[src/rtl/iperf_pkg.sv]
// iperf_pkg: receiver FSM states and default packet geometry, shared by the iperf UDP sender and receiver
package iperf_pkg;
  typedef enum logic [2:0] {IDLE, HEADER, PAYLOAD, CHECK, RESPOND} state_t;
  localparam int DEF_HDR_WORDS = 41;
  localparam int DEF_PKT_WORDS = 1000;
endpackage

[src/rtl/iperf_udp_rx_if.sv]
// iperf_udp_rx_if: sender word stream (in_valid/in_data/in_last/in_final) and report handshake (resp_*); master = sender/consumer side, slave = receiver
interface iperf_udp_rx_if;
  logic        in_valid;
  logic [31:0] in_data;
  logic        in_last;
  logic        in_final;
  logic        resp_ready;
  logic        resp_valid;
  logic [31:0] resp_seq;
  logic [31:0] resp_pkt_count;
  modport master (output in_valid, in_data, in_last, in_final, resp_ready, input resp_valid, resp_seq, resp_pkt_count);
  modport slave (input in_valid, in_data, in_last, in_final, resp_ready, output resp_valid, resp_seq, resp_pkt_count);
endinterface

[src/rtl/iperf_sat_cnt.sv]
// iperf_sat_cnt: W-bit counter that increments on inc and holds at all-ones (clk, rst_n async low, inc -> count)
module iperf_sat_cnt #(
  parameter int W = 16
) (
  input  logic         clk,
  input  logic         rst_n,
  input  logic         inc,
  output logic [W-1:0] count
);
  always_ff @(posedge clk or negedge rst_n)
    if (!rst_n) count <= '0;
    else if (inc && !(&count)) count <= count + 1'b1;
endmodule

[src/rtl/iperf_udp_rx.sv]
// iperf_udp_rx: iperf UDP packet receiver checking length/sequence and reporting per session (clk, rst_n async low, rx slave bus, pkt_count, seq/len error counters, overrun, busy)
module iperf_udp_rx import iperf_pkg::*; #(
  parameter int HDR_WORDS = DEF_HDR_WORDS,
  parameter int PKT_WORDS = DEF_PKT_WORDS
) (
  input  logic                 clk,
  input  logic                 rst_n,
  iperf_udp_rx_if.slave        rx,
  output logic [31:0]          pkt_count,
  output logic [15:0]          seq_err_count,
  output logic [15:0]          len_err_count,
  output logic                 overrun,
  output logic                 busy
);
  state_t      state;
  logic [15:0] word_cnt;
  logic [31:0] pkt_seq;
  logic [31:0] exp_seq;
  logic        first;
  logic        final_l;
  logic [15:0] wc_inc;
  logic        len_ok;
  logic        chk;
  assign wc_inc = &word_cnt ? word_cnt : word_cnt + 16'd1;
  assign len_ok = word_cnt == 16'(PKT_WORDS);
  assign chk = state == CHECK;
  assign rx.resp_pkt_count = pkt_count;
  iperf_sat_cnt #(.W(16)) u_seq_err (
    .clk(clk), .rst_n(rst_n), .inc(chk && len_ok && !first && pkt_seq != exp_seq), .count(seq_err_count)
  );
  iperf_sat_cnt #(.W(16)) u_len_err (
    .clk(clk), .rst_n(rst_n), .inc(chk && !len_ok), .count(len_err_count)
  );
  always_ff @(posedge clk or negedge rst_n)
    if (!rst_n) begin
      state         <= IDLE;
      word_cnt      <= '0;
      pkt_seq       <= '0;
      exp_seq       <= '0;
      pkt_count     <= '0;
      rx.resp_seq   <= '0;
      rx.resp_valid <= 1'b0;
      overrun       <= 1'b0;
      busy          <= 1'b0;
      first         <= 1'b1;
      final_l       <= 1'b0;
    end else begin
      if (rx.in_valid && (state == CHECK || state == RESPOND)) overrun <= 1'b1;
      case (state)
        IDLE: if (rx.in_valid) begin
          pkt_seq  <= rx.in_data;
          word_cnt <= 16'd1;
          final_l  <= rx.in_last && rx.in_final;
          state    <= rx.in_last ? CHECK : (HDR_WORDS <= 1 ? PAYLOAD : HEADER);
          busy     <= 1'b1;
        end
        HEADER, PAYLOAD: if (rx.in_valid) begin
          word_cnt <= wc_inc;
          if (rx.in_last) begin
            final_l <= rx.in_final;
            state   <= CHECK;
          end else if (state == HEADER && wc_inc == 16'(HDR_WORDS)) state <= PAYLOAD;
        end
        CHECK: begin
          if (len_ok) begin
            pkt_count   <= pkt_count + 32'd1;
            rx.resp_seq <= pkt_seq;
            exp_seq     <= pkt_seq + 32'd1;
            first       <= 1'b0;
          end
          state         <= final_l ? RESPOND : IDLE;
          rx.resp_valid <= final_l;
          busy          <= final_l;
        end
        RESPOND: if (rx.resp_ready) begin
          state         <= IDLE;
          rx.resp_valid <= 1'b0;
          busy          <= 1'b0;
          pkt_count     <= '0;
          first         <= 1'b1;
        end
        default: state <= IDLE;
      endcase
    end
endmodule

[src/flat_wrapper.sv]
// flat-port wrapper written by rule: the top's interface ports become plain ports
module iperf_udp_rx_flat import iperf_pkg::*;
#(
  parameter int HDR_WORDS = DEF_HDR_WORDS,
  parameter int PKT_WORDS = DEF_PKT_WORDS
)
  (clk, rst_n, pkt_count, seq_err_count, len_err_count, overrun, busy, rx_in_valid, rx_in_data, rx_in_last, rx_in_final, rx_resp_ready, rx_resp_valid, rx_resp_seq, rx_resp_pkt_count);
  iperf_udp_rx_if rx_i ();
  input  logic clk;
  input  logic rst_n;
  output logic [31:0] pkt_count;
  output logic [15:0] seq_err_count;
  output logic [15:0] len_err_count;
  output logic overrun;
  output logic busy;
  input wire logic [$bits(rx_i.in_valid)-1:0] rx_in_valid;
  input wire logic [$bits(rx_i.in_data)-1:0] rx_in_data;
  input wire logic [$bits(rx_i.in_last)-1:0] rx_in_last;
  input wire logic [$bits(rx_i.in_final)-1:0] rx_in_final;
  input wire logic [$bits(rx_i.resp_ready)-1:0] rx_resp_ready;
  output wire logic [$bits(rx_i.resp_valid)-1:0] rx_resp_valid;
  output wire logic [$bits(rx_i.resp_seq)-1:0] rx_resp_seq;
  output wire logic [$bits(rx_i.resp_pkt_count)-1:0] rx_resp_pkt_count;
  assign rx_i.in_valid = rx_in_valid;
  assign rx_i.in_data = rx_in_data;
  assign rx_i.in_last = rx_in_last;
  assign rx_i.in_final = rx_in_final;
  assign rx_i.resp_ready = rx_resp_ready;
  assign rx_resp_valid = rx_i.resp_valid;
  assign rx_resp_seq = rx_i.resp_seq;
  assign rx_resp_pkt_count = rx_i.resp_pkt_count;
  iperf_udp_rx #(.HDR_WORDS(HDR_WORDS), .PKT_WORDS(PKT_WORDS)) u_core (.clk(clk), .rst_n(rst_n), .rx(rx_i), .pkt_count(pkt_count), .seq_err_count(seq_err_count), .len_err_count(len_err_count), .overrun(overrun), .busy(busy));
endmodule
[config.mk]
export PLATFORM = ihp-sg13g2
export DESIGN_NAME = iperf_udp_rx_flat
export DESIGN_NICKNAME = d
export VERILOG_FILES = /design/src/rtl/iperf_pkg.sv /design/src/rtl/iperf_udp_rx_if.sv /design/src/rtl/iperf_sat_cnt.sv /design/src/rtl/iperf_udp_rx.sv /design/src/flat_wrapper.sv
export SDC_FILE = /design/constraint.sdc
export NUM_CORES = 1
export LEC_CHECK = 0
export BUFFER_PORTS_ARGS = -buffer_cell sg13g2_buf_2
export CAP_MARGIN = 30
export CORE_MARGIN = 20
export CORE_UTILIZATION = 50
export CTS_CLUSTER_SIZE = 7
export DETAILED_ROUTE_END_ITERATION = 6
export PLACE_DENSITY = 0.73
export SLEW_MARGIN = 30
export SYNTH_ARGS = -nofsm -noshare
export SYNTH_HDL_FRONTEND = slang
export SYNTH_SLANG_ARGS = --single-unit
[constraint.sdc]
create_clock -name clk -period 2 [get_ports clk]
set_clock_uncertainty 0.05 [all_clocks]
set_input_delay 0.6 -clock clk [delete_from_list [all_inputs] [get_ports clk]]
set_output_delay 0.6 -clock clk [all_outputs]
set_load 0.03 [all_outputs]
==> reports/results.ini, run 1 <==
[logic_synthesis]
synth_seq_cells=184
synth_fp_nets=1013
syn-cell-area_sq_mm=0.0172
synth_top_area_cell=dfrbpq_1
yosysWarningCount=1
yosys.cell_types.count=33
synthTopCellsByArea=dfrbpq_1, mux2_1, o21ai_1
yosysSeqAreaShare=0.524
postSynthCellCount=975
syn_area_per_cell_sq_um=17.6
synth_top_area_share=0.524

[detailed_routing]
drc=0
dr.pass1.iters=6
wirelength_metal2_microns=17500
vias_per_cell=6.19
via_count=7363
drt_iter0_drc=342
avgRoutedWirePerCell_microns=27.6
wl_metal4_microns=709
wl_microns=32800
drtAntennaViolNets=0
wl_metal3_microns=14700

[clock_tree]
clkSinkCount=184
root_buffer=buf_8
clock_latency_ns=0.37
ctsResizeCount=0
htree_levels=5
numCtsBuffers=49
hold_buffers=0
clkSlewWorstSetupHoldPaths_ns=0.03
clockBufferDepth=3
cts_tree=done
post-cts-setup-buffers=0

[floorplan]
core_sq_mm=0.0336
die_w_microns=225
num_io_pins=169
die-area_sq_mm=0.0508
start_util=0.512
std_cell_rows=48
die_y_microns=225
taps=0

[power]
power.share.clock=0.278
intPower_mw=9.41
peakVddDrop_mv=12.3
cellLeakagePower_nw=979
pwr_density_cell_mw_per_mm2=633
p_comb_frac=0.202
seq_power_share=0.520
switching_share=0.261
power_switching_mw=3.33

[grt]
grt_max_degree=17
grt_pass1_vias=7465
overflow=0
grtUsageTotal=0.0846
grt_pass1_wl_microns=50900
antenna_found_initial=0

[worst_setup_path]
crit_fanout=8
endpoint_kind=flip-flop
critPathKind=flip-flop to flip-flop
cp.required_ns=2.20
arrival_ns=1.94
crit_start=u_core.word_cnt[6]
r2r_start=u_core.word_cnt[6]
crit_path_start_kind=flip-flop

[sta]
rsz0062_at_grt=no
max_freq_mhz=575
final.setup.tns_ns=0
finalSetupViolations=0
post-route-min-period_ns=1.74
finalCritPeriodShare=0.870
slew-limit-headroom=0.839
slew_viol_final=0
fanout_violations=1
setup_ws_ns=0.261
tightest_slew_ns=0.404
final_hold_viol_count=0

[finish]
final.fill_count=1706
fin_area_sq_mm=0.0201
multiInputGateArea_sq_mm=0.00701
ff_latch_area_sq_mm=0.00901
fin_util=0.599
final_nets=1221
area_growth_pct=17.0
drive_gt1_frac=0.207
n_antenna_cell=0

[worst_hold_path]
worst_hold_path_type=flip-flop to flip-flop
min_from=u_core.u_seq_err.count[10]

[flow_run]
max-cap-violations=0

[status]
outcome=finished with violations
failed_checks=fanout limit

[placed_design]
placed_area_sq_mm=0.0186
dpl.hpwl_microns=25300
port_buffers=168
gp_congestion=0.546
post-place-ws_ns=0.265

layout by cell type, fill, tap and decap left out:
master / count
or3_1: 3
xnor2_1: 54
nand2_1: 86
buf_8: 34
a21oi_1: 39
and3_1: 4
dfrbpq_1: 184
nor2b_1: 13
or2_1: 4
o21ai_1: 119
a21oi_2: 1
inv_1: 35
nand2_2: 1
or4_1: 1
nor4_2: 4
a221oi_1: 2
mux2_1: 64
nand4_1: 39
buf_4: 3
a21o_1: 4
and2_1: 15
nand3b_1: 4
a22oi_1: 3
buf_1: 86
nor2_1: 49
buf_16: 17
buf_2: 184
and4_1: 13
xor2_1: 39
nand2b_1: 14
nand3_1: 34
nor3_2: 2
nor3_1: 25
nor4_1: 10
stage by stage:
step / hold WS, ns / total power, mW / instances
final: 0.238 / 12.7 / 1189
after global routing: 0.256 / 13.3 / 1189
after CTS: 0.242 / 12.8 / 1189
after detailed placement: 0.234 / 9.24 / 1132
after global placement: 0.229 / 9.18 / 1132
after floorplan: 0.220 / 8.50 / 975
critical path: stages (launching register included):
cell	delay, ns
dfrbpq_1	0.23
nand4_1	0.27
nor2b_1	0.21
nand3_1	0.14
buf_2	0.17
buf_1	0.18
buf_1	0.20
mux2_1	0.17
power by group through the flow:
| stage | logic (mW) | clock network, mW | registers (mW) |
|---|---|---|---|
| global route | 2.78 | 3.73 | 6.74 |
| global placement | 2.53 | 0 | 6.64 |
| detailed placement | 2.57 | 0 | 6.67 |
| finish | 2.57 | 3.54 | 6.62 |
| floorplan | 1.99 | 0 | 6.50 |
| CTS | 2.58 | 3.57 | 6.63 |
flip-flops by register name, summed over array words and instances, names as in the netlist:
register,cells
u_core.busy,1
u_core.exp_seq,32
u_core.final_l,1
u_core.first,1
u_core.overrun,1
u_core.pkt_count,32
u_core.pkt_seq,32
u_core.rx.resp_seq,32
u_core.rx.resp_valid,1
u_core.state,3
u_core.u_len_err.count,16
u_core.u_seq_err.count,16
u_core.word_cnt,16
synthesized netlist by cell type:
cell type / count
buf_2: 26
nor2b_1: 13
nand2_1: 86
inv_1: 27
nand4_1: 39
nor3_1: 25
and4_1: 13
nor4_1: 10
a22oi_1: 3
nor3_2: 2
dfrbpq_1: 184
and2_1: 15
a21o_1: 4
nand2_2: 1
xnor2_1: 54
buf_1: 78
mux2_1: 64
nand3_1: 34
or3_1: 3
buf_8: 3
nor4_2: 4
xor2_1: 39
a21oi_1: 39
nor2_1: 49
nand2b_1: 14
and3_1: 4
nand3b_1: 4
a21oi_2: 1
buf_4: 11
a221oi_1: 2
o21ai_1: 119
or2_1: 4
or4_1: 1
layer usage:
metal,global-route usage,vias to the layer above,part of all wire
Metal4,0,2,0.022
Metal5,0,-,0.00046
Metal2,0.212,3354,0.53
Metal3,0.135,137,0.45
Metal1,-,3870,-
layout make-up:
class / instances / share of cell area
flip-flops and latches: 184 / 0.448
multi-input cells: 646 / 0.348
repair buffers: 275 / 0.120
clock buffers: 49 / 0.0747
inverters: 27 / 0.00730
clock inverters: 8 / 0.00216
worst paths after layout:
kind                                              end  slack, ns  depth (start not counted)
min in group asynchronous      u_core.rx.resp_seq[21]       0.47                          1
setup reg to reg               u_core.rx.resp_seq[31]       0.26                          7
max in group asynchronous        u_core.pkt_count[29]       0.92                          4
hold reg to reg            u_core.u_seq_err.count[10]       0.24                          1
hold / removal             u_core.u_seq_err.count[10]       0.24                          1
setup / recovery               u_core.rx.resp_seq[31]       0.26                          7
kinds of logic (layout without fill, tap and decap cells):
kind of cell | after synthesis | count (layout) | synth area share
AND/OR/NAND/NOR | 321 | 321 | 0.171
flip-flops | 184 | 184 | 0.524
AO/OA/AOI/OAI | 168 | 168 | 0.0907
buffers and inverters | 145 | 359 | 0.0686
XOR/XNOR | 93 | 93 | 0.0785
multiplexers | 64 | 64 | 0.0675
Note: power is estimated with default switching activity, not from simulation.
==> run 2, diff against run 1 <==
Settings changed: PLACE_DENSITY 0.73 to 0.78.
==> run 2 against run 1 <==
Net effect:
- the flow still finishes with violations (fanout limit)
- sequential share of layout area increased by 0.11 points
- largest power group unchanged
- hold slack lost 0.0048 ns
- routed wire length rose by 1.8%
- sequential power hardly changed
- critical path type unchanged
- design area shrank 0.23%
- combinational power grew 2%
- largest cell class unchanged
- global-route usage rose by 0.16 points
- core utilization shrank 0.14 points
- total power grew 0.31%
- critical path depth unchanged
- register-to-register slack got worse by 0.08 ns
==> reports/results.ini, run 2 (same netlist as run 1, synthesis figures left out) <==
[power]
p_total_mw=12.8
pwr_density_cell_mw_per_mm2=636
cellLeakagePower_nw=983
peakVddDrop_mv=43.5

[detailed_routing]
dr.pass1.iters=5
via_count=7382
vias_per_cell=6.23
drc=0
avgRoutedWirePerCell_microns=28.2
wl_microns=33400
drtAntennaViolNets=0
drt_iter0_drc=393

[grt]
overflow=0
grt_max_degree=17
grt_pass1_vias=7493
grtUsageTotal=0.0862
grt_pass1_wl_microns=51600
antenna_found_initial=0

[worst_setup_path]
cpPeakStageDelay_ns=0.28
reg2reg_depth=7
cp_cell_sequence=nand4_1 > nor2b_1 > nand3_1 > buf_1 > buf_1 > buf_1 > mux2_1
slowest_stage=nand4_1
critPathKind=flip-flop to flip-flop
arrival_ns=2.02
cp.buffers_inverters=3
rrSetupSlack_ns=0.18
crit_path_frequent_cell=buf_1
crit_fanout=8
cp.required_ns=2.20
cp_top_family=simple AND/OR/NAND/NOR gates
endpoint_kind=flip-flop
crit_path_start_kind=flip-flop
r2r-end=u_core.rx.resp_seq[0]
r2r_start=u_core.word_cnt[6]

[clock_tree]
post-cts-setup-buffers=0
htree_levels=5
root_buffer=buf_8
clkSlewWorstSetupHoldPaths_ns=0.03
clockBufferDepth=3
numCtsBuffers=49
hold_buffers=0
clock_latency_ns=0.37
cts_tree=done
ctsResizeCount=0
clkSinkCount=184

[finish]
area_growth_pct=16.7
drive_gt1_frac=0.201
n_antenna_cell=0
fin_util=0.597
final_nets=1217
final_common_cell=dfrbpq_1
most-common-layout-cells=dfrbpq_1, buf_2, o21ai_1
final.fill_count=1691

[floorplan]
die-area_sq_mm=0.0508
die_w_microns=225
std_cell_rows=48
taps=0
start_util=0.512
num_io_pins=169
core_sq_mm=0.0336
die_y_microns=225

[worst_hold_path]
min_from=u_core.overrun
hold_end=u_core.overrun
worst_hold_path_type=flip-flop to flip-flop
holdPathStages=1

[sta]
post-route-min-period_ns=1.82
max_freq_mhz=549
final.setup.tns_ns=0
final_hold_viol_count=0
slew-limit-headroom=0.814
slew_viol_final=0
finalCritPeriodShare=0.910
finalSetupViolations=0
tightest_slew_ns=0.466
fanout_violations=1
rsz0062_at_grt=no

[placed_design]
gp_congestion=0.543
port_buffers=168
dpl.hpwl_microns=25600

[flow_run]
max-cap-violations=0

[status]
failed_checks=fanout limit
outcome=finished with violations

## run 2: cell types whose count changed in the layout (fill, tap and decap cells not counted), sizes merged
cell and change:
buf -4
## run 2: metal layers
layer | wire length [microns] | global-route usage | vias up
Metal1 | - | - | 3867
Metal2 | 18400 | 0.221 | 3392
Metal3 | 14500 | 0.133 | 119
Metal4 | 559 | 0.000258 | 4
Metal5 | 19 | 0 | -
## run 2: worst max path at each step
stage	startpoint	to	slack [ns]	cells after the start
after floorplan	u_core.pkt_count[1]	u_core.pkt_count[29]	0.36	9
after global placement	u_core.word_cnt[6]	u_core.exp_seq[16]	0.20	6
after detailed placement	u_core.word_cnt[6]	u_core.exp_seq[16]	0.20	6
after CTS	u_core.word_cnt[6]	u_core.exp_seq[16]	0.17	6
after global routing	u_core.word_cnt[6]	u_core.exp_seq[31]	0.002	6
final	u_core.word_cnt[6]	u_core.rx.resp_seq[0]	0.18	7
## run 2: metrics by stage
step / setup WS, ns / cells / hold WS, ns / cell area (sq um)
2_1_floorplan: 0.360 / 975 / 0.220 / 17200
3_3_place_gp: 0.198 / 1128 / 0.224 / 18500
3_5_place_dp: 0.198 / 1128 / 0.230 / 18500
4_1_cts: 0.166 / 1185 / 0.237 / 20100
5_1_grt: 0.00201 / 1185 / 0.247 / 20100
6_report: 0.179 / 1185 / 0.233 / 20100
## run 2: power breakdown
group / switching (mW) / total, mW / internal [mW]
sequential: 0.688 / 6.61 / 5.92
clock: 1.17 / 3.55 / 2.39
combinational: 1.51 / 2.61 / 1.09
## run 2: worst reg2reg max path, stage by stage (launching register included)
cell	delay [ns]
dfrbpq_1	0.24
nand4_1	0.28
nor2b_1	0.22
nand3_1	0.23
buf_1	0.23
buf_1	0.19
buf_1	0.12
mux2_1	0.14
## run 2: cell type report
type | instances | area, sq um | area share
Inverter | 27 | 147 | 0.00732
Sequential cell | 184 | 9010 | 0.449
Clock inverter | 8 | 43.5 | 0.00217
Multi-Input combinational cell | 646 | 7010 | 0.349
Clock buffer | 49 | 1500 | 0.0749
Timing Repair Buffer | 271 | 2360 | 0.117
==> run 3, diff against run 2 <==
Settings changed: PLACE_DENSITY 0.78 to 0.81.
Clock period 2 ns to 1.55 ns, I/O delays scaled along.
==> run 3 against run 2 <==
Net effect:
- critical endpoint is now u_core.u_seq_err.count[6]
- maximum frequency grew 23%
- hold slack lost 0.017 ns
- via count grew 4.2%
- global-route usage grew 0.098 points
- cell count grew 5.5%
- total power grew 31%
- sequential power grew 27%
- core utilization grew 2.1 points
- the run still ends with fanout limit unresolved
- critical path depth grew 1
- register-to-register slack lost 0.11 ns
==> reports/results.ini, run 3 (same netlist as run 1, synthesis figures left out) <==
[status]
outcome=finished with violations
failed_checks=fanout limit

[worst_setup_path]
rrSetupSlack_ns=0.07
endpoint_kind=flip-flop
crit_fanout=4
cp_top_family=simple AND/OR/NAND/NOR gates
cp_cell_sequence=nand4_1 > buf_2 > nand2b_2 > nor3_2 > buf_1 > nand4_1 > nor3_2 > xor2_1
cpPeakStageDelay_ns=0.19
cp.required_ns=1.75
critPathKind=flip-flop to flip-flop
cp.buffers_inverters=2
reg2reg_depth=8
r2r_start=u_core.word_cnt[8]
slowest_stage=dfrbpq_2
arrival_ns=1.68
crit_path_start_kind=flip-flop
r2r-end=u_core.u_seq_err.count[6]

[sta]
tightest_slew_ns=0.285
final_hold_viol_count=0
post-route-min-period_ns=1.48
finalSetupViolations=0
fanout_violations=1
slew-limit-headroom=0.886
rsz0062_at_grt=yes
slew_viol_final=0
max_freq_mhz=674
final.setup.tns_ns=0
finalCritPeriodShare=0.958

[detailed_routing]
wl_microns=34100
via_count=7689
drc=0
dr.pass1.iters=5
drt_iter0_drc=459
drtAntennaViolNets=0
avgRoutedWirePerCell_microns=27.3
vias_per_cell=6.15

[finish]
area_growth_pct=20.7
most-common-layout-cells=buf_2, dfrbpq_1, buf_1
final_nets=1281
final_common_cell=buf_2
drive_gt1_frac=0.236
n_antenna_cell=0
fin_area_sq_mm=0.0208

[floorplan]
num_io_pins=169
start_util=0.512
taps=0
die-area_sq_mm=0.0508
die_y_microns=225
core_sq_mm=0.0336
std_cell_rows=48
die_w_microns=225

[grt]
grt_pass1_vias=7584
antenna_found_initial=0
grt_max_degree=17
grt_pass1_wl_microns=52500
grtUsageTotal=0.0872
overflow=0

[flow_run]
max-cap-violations=0

[clock_tree]
clkSinkCount=184
htree_levels=5
clock_latency_ns=0.37
root_buffer=buf_8
hold_buffers=0
clkSlewWorstSetupHoldPaths_ns=0.03
numCtsBuffers=49
cts_tree=done
clockBufferDepth=3

[worst_hold_path]
holdPathStages=2
worst_hold_path_type=input port to flip-flop
min_from=rx_resp_ready
hold_end=u_core.state[2]

[power]
cellLeakagePower_nw=950
pwr_density_cell_mw_per_mm2=803
peakVddDrop_mv=20.8

[placed_design]
placed_area_sq_mm=0.0190
port_buffers=168
dpl.hpwl_microns=26300
gp_congestion=0.539

## run 3: changes by cell type in the layout (fill, tap and decap cells not counted), moves of 2 or more
cell and delta:
nor3_1 -5, dfrbpq_2 +12, buf_4 +12, nor4_1 -2, buf_1 +30, buf_2 +23, dfrbpq_1 -12, nor4_2 +2
nor3_2 +5
## run 3: power breakdown
group / internal [mW] / switching [mW]
Sequential: 7.67 / 0.734
Clock: 3.08 / 1.48
Combinational: 1.54 / 2.16
Total: 12.3 / 4.38
## run 3: how the worst max path moves through the flow
stage          depth (start not counted)                   endpoint                  from
2_1_floorplan                          7       u_core.pkt_count[29]  u_core.pkt_count[23]
3_3_place_gp                           8       u_core.pkt_count[11]    u_core.word_cnt[7]
3_5_place_dp                           6         u_core.exp_seq[29]    u_core.word_cnt[7]
4_1_cts                                7         u_core.exp_seq[20]     u_core.pkt_seq[2]
5_1_grt                                8         u_core.exp_seq[29]    u_core.word_cnt[9]
6_report                               8  u_core.u_seq_err.count[6]    u_core.word_cnt[8]
## run 3: what timing repair did
action | in CTS | in global routing
setup buffers | 2 | 15
endpoints found under the hold margin | 0 | 0
gates resized for setup | 1 | 23
gates cloned | 0 | 0
pin swaps | 2 | 13
endpoints found under the setup margin | 22 | 86
## run 3: routing by layer
| layer | wire length, microns | vias to the layer above | global-route usage |
|---|---|---|---|
| Metal5 | 19 | - | 0 |
| Metal4 | 969 | 6 | 0.00164 |
| Metal3 | 14500 | 190 | 0.131 |
| Metal2 | 18600 | 3502 | 0.226 |
| Metal1 | - | 3991 | - |
## run 3: through the flow
| step | utilization | power [mW] | std cells | setup slack (ns) | hold WS, ns |
|---|---|---|---|---|---|
| floorplan | - | 11.0 | 975 | 0.00531 | 0.220 |
| global placement | 0.565 | 12.0 | 1175 | -0.00856 | 0.223 |
| detailed placement | 0.565 | 12.1 | 1175 | -0.0250 | 0.227 |
| CTS | 0.612 | 16.7 | 1235 | -0.0171 | 0.185 |
| global route | 0.618 | 17.4 | 1250 | -0.0536 | 0.187 |
| finish | 0.618 | 16.7 | 1250 | 0.0657 | 0.216 |
## run 3: worst register-to-register path: stages, from the launching register on
cell and delay (ns):
dfrbpq_2 0.19, nand4_1 0.17, buf_2 0.13, nand2b_2 0.14
nor3_2 0.17, buf_1 0.12, nand4_1 0.18, nor3_2 0.11
xor2_1 0.11
## run 3: cell type report
cell class / instances / area, sq um
clock buffers: 50 / 1510
clock inverters: 8 / 43.5
fillers: 1677 / 12800
inverters: 27 / 147
multi-input cells: 646 / 7080
flip-flops and latches: 184 / 9040
repair buffers: 335 / 2950
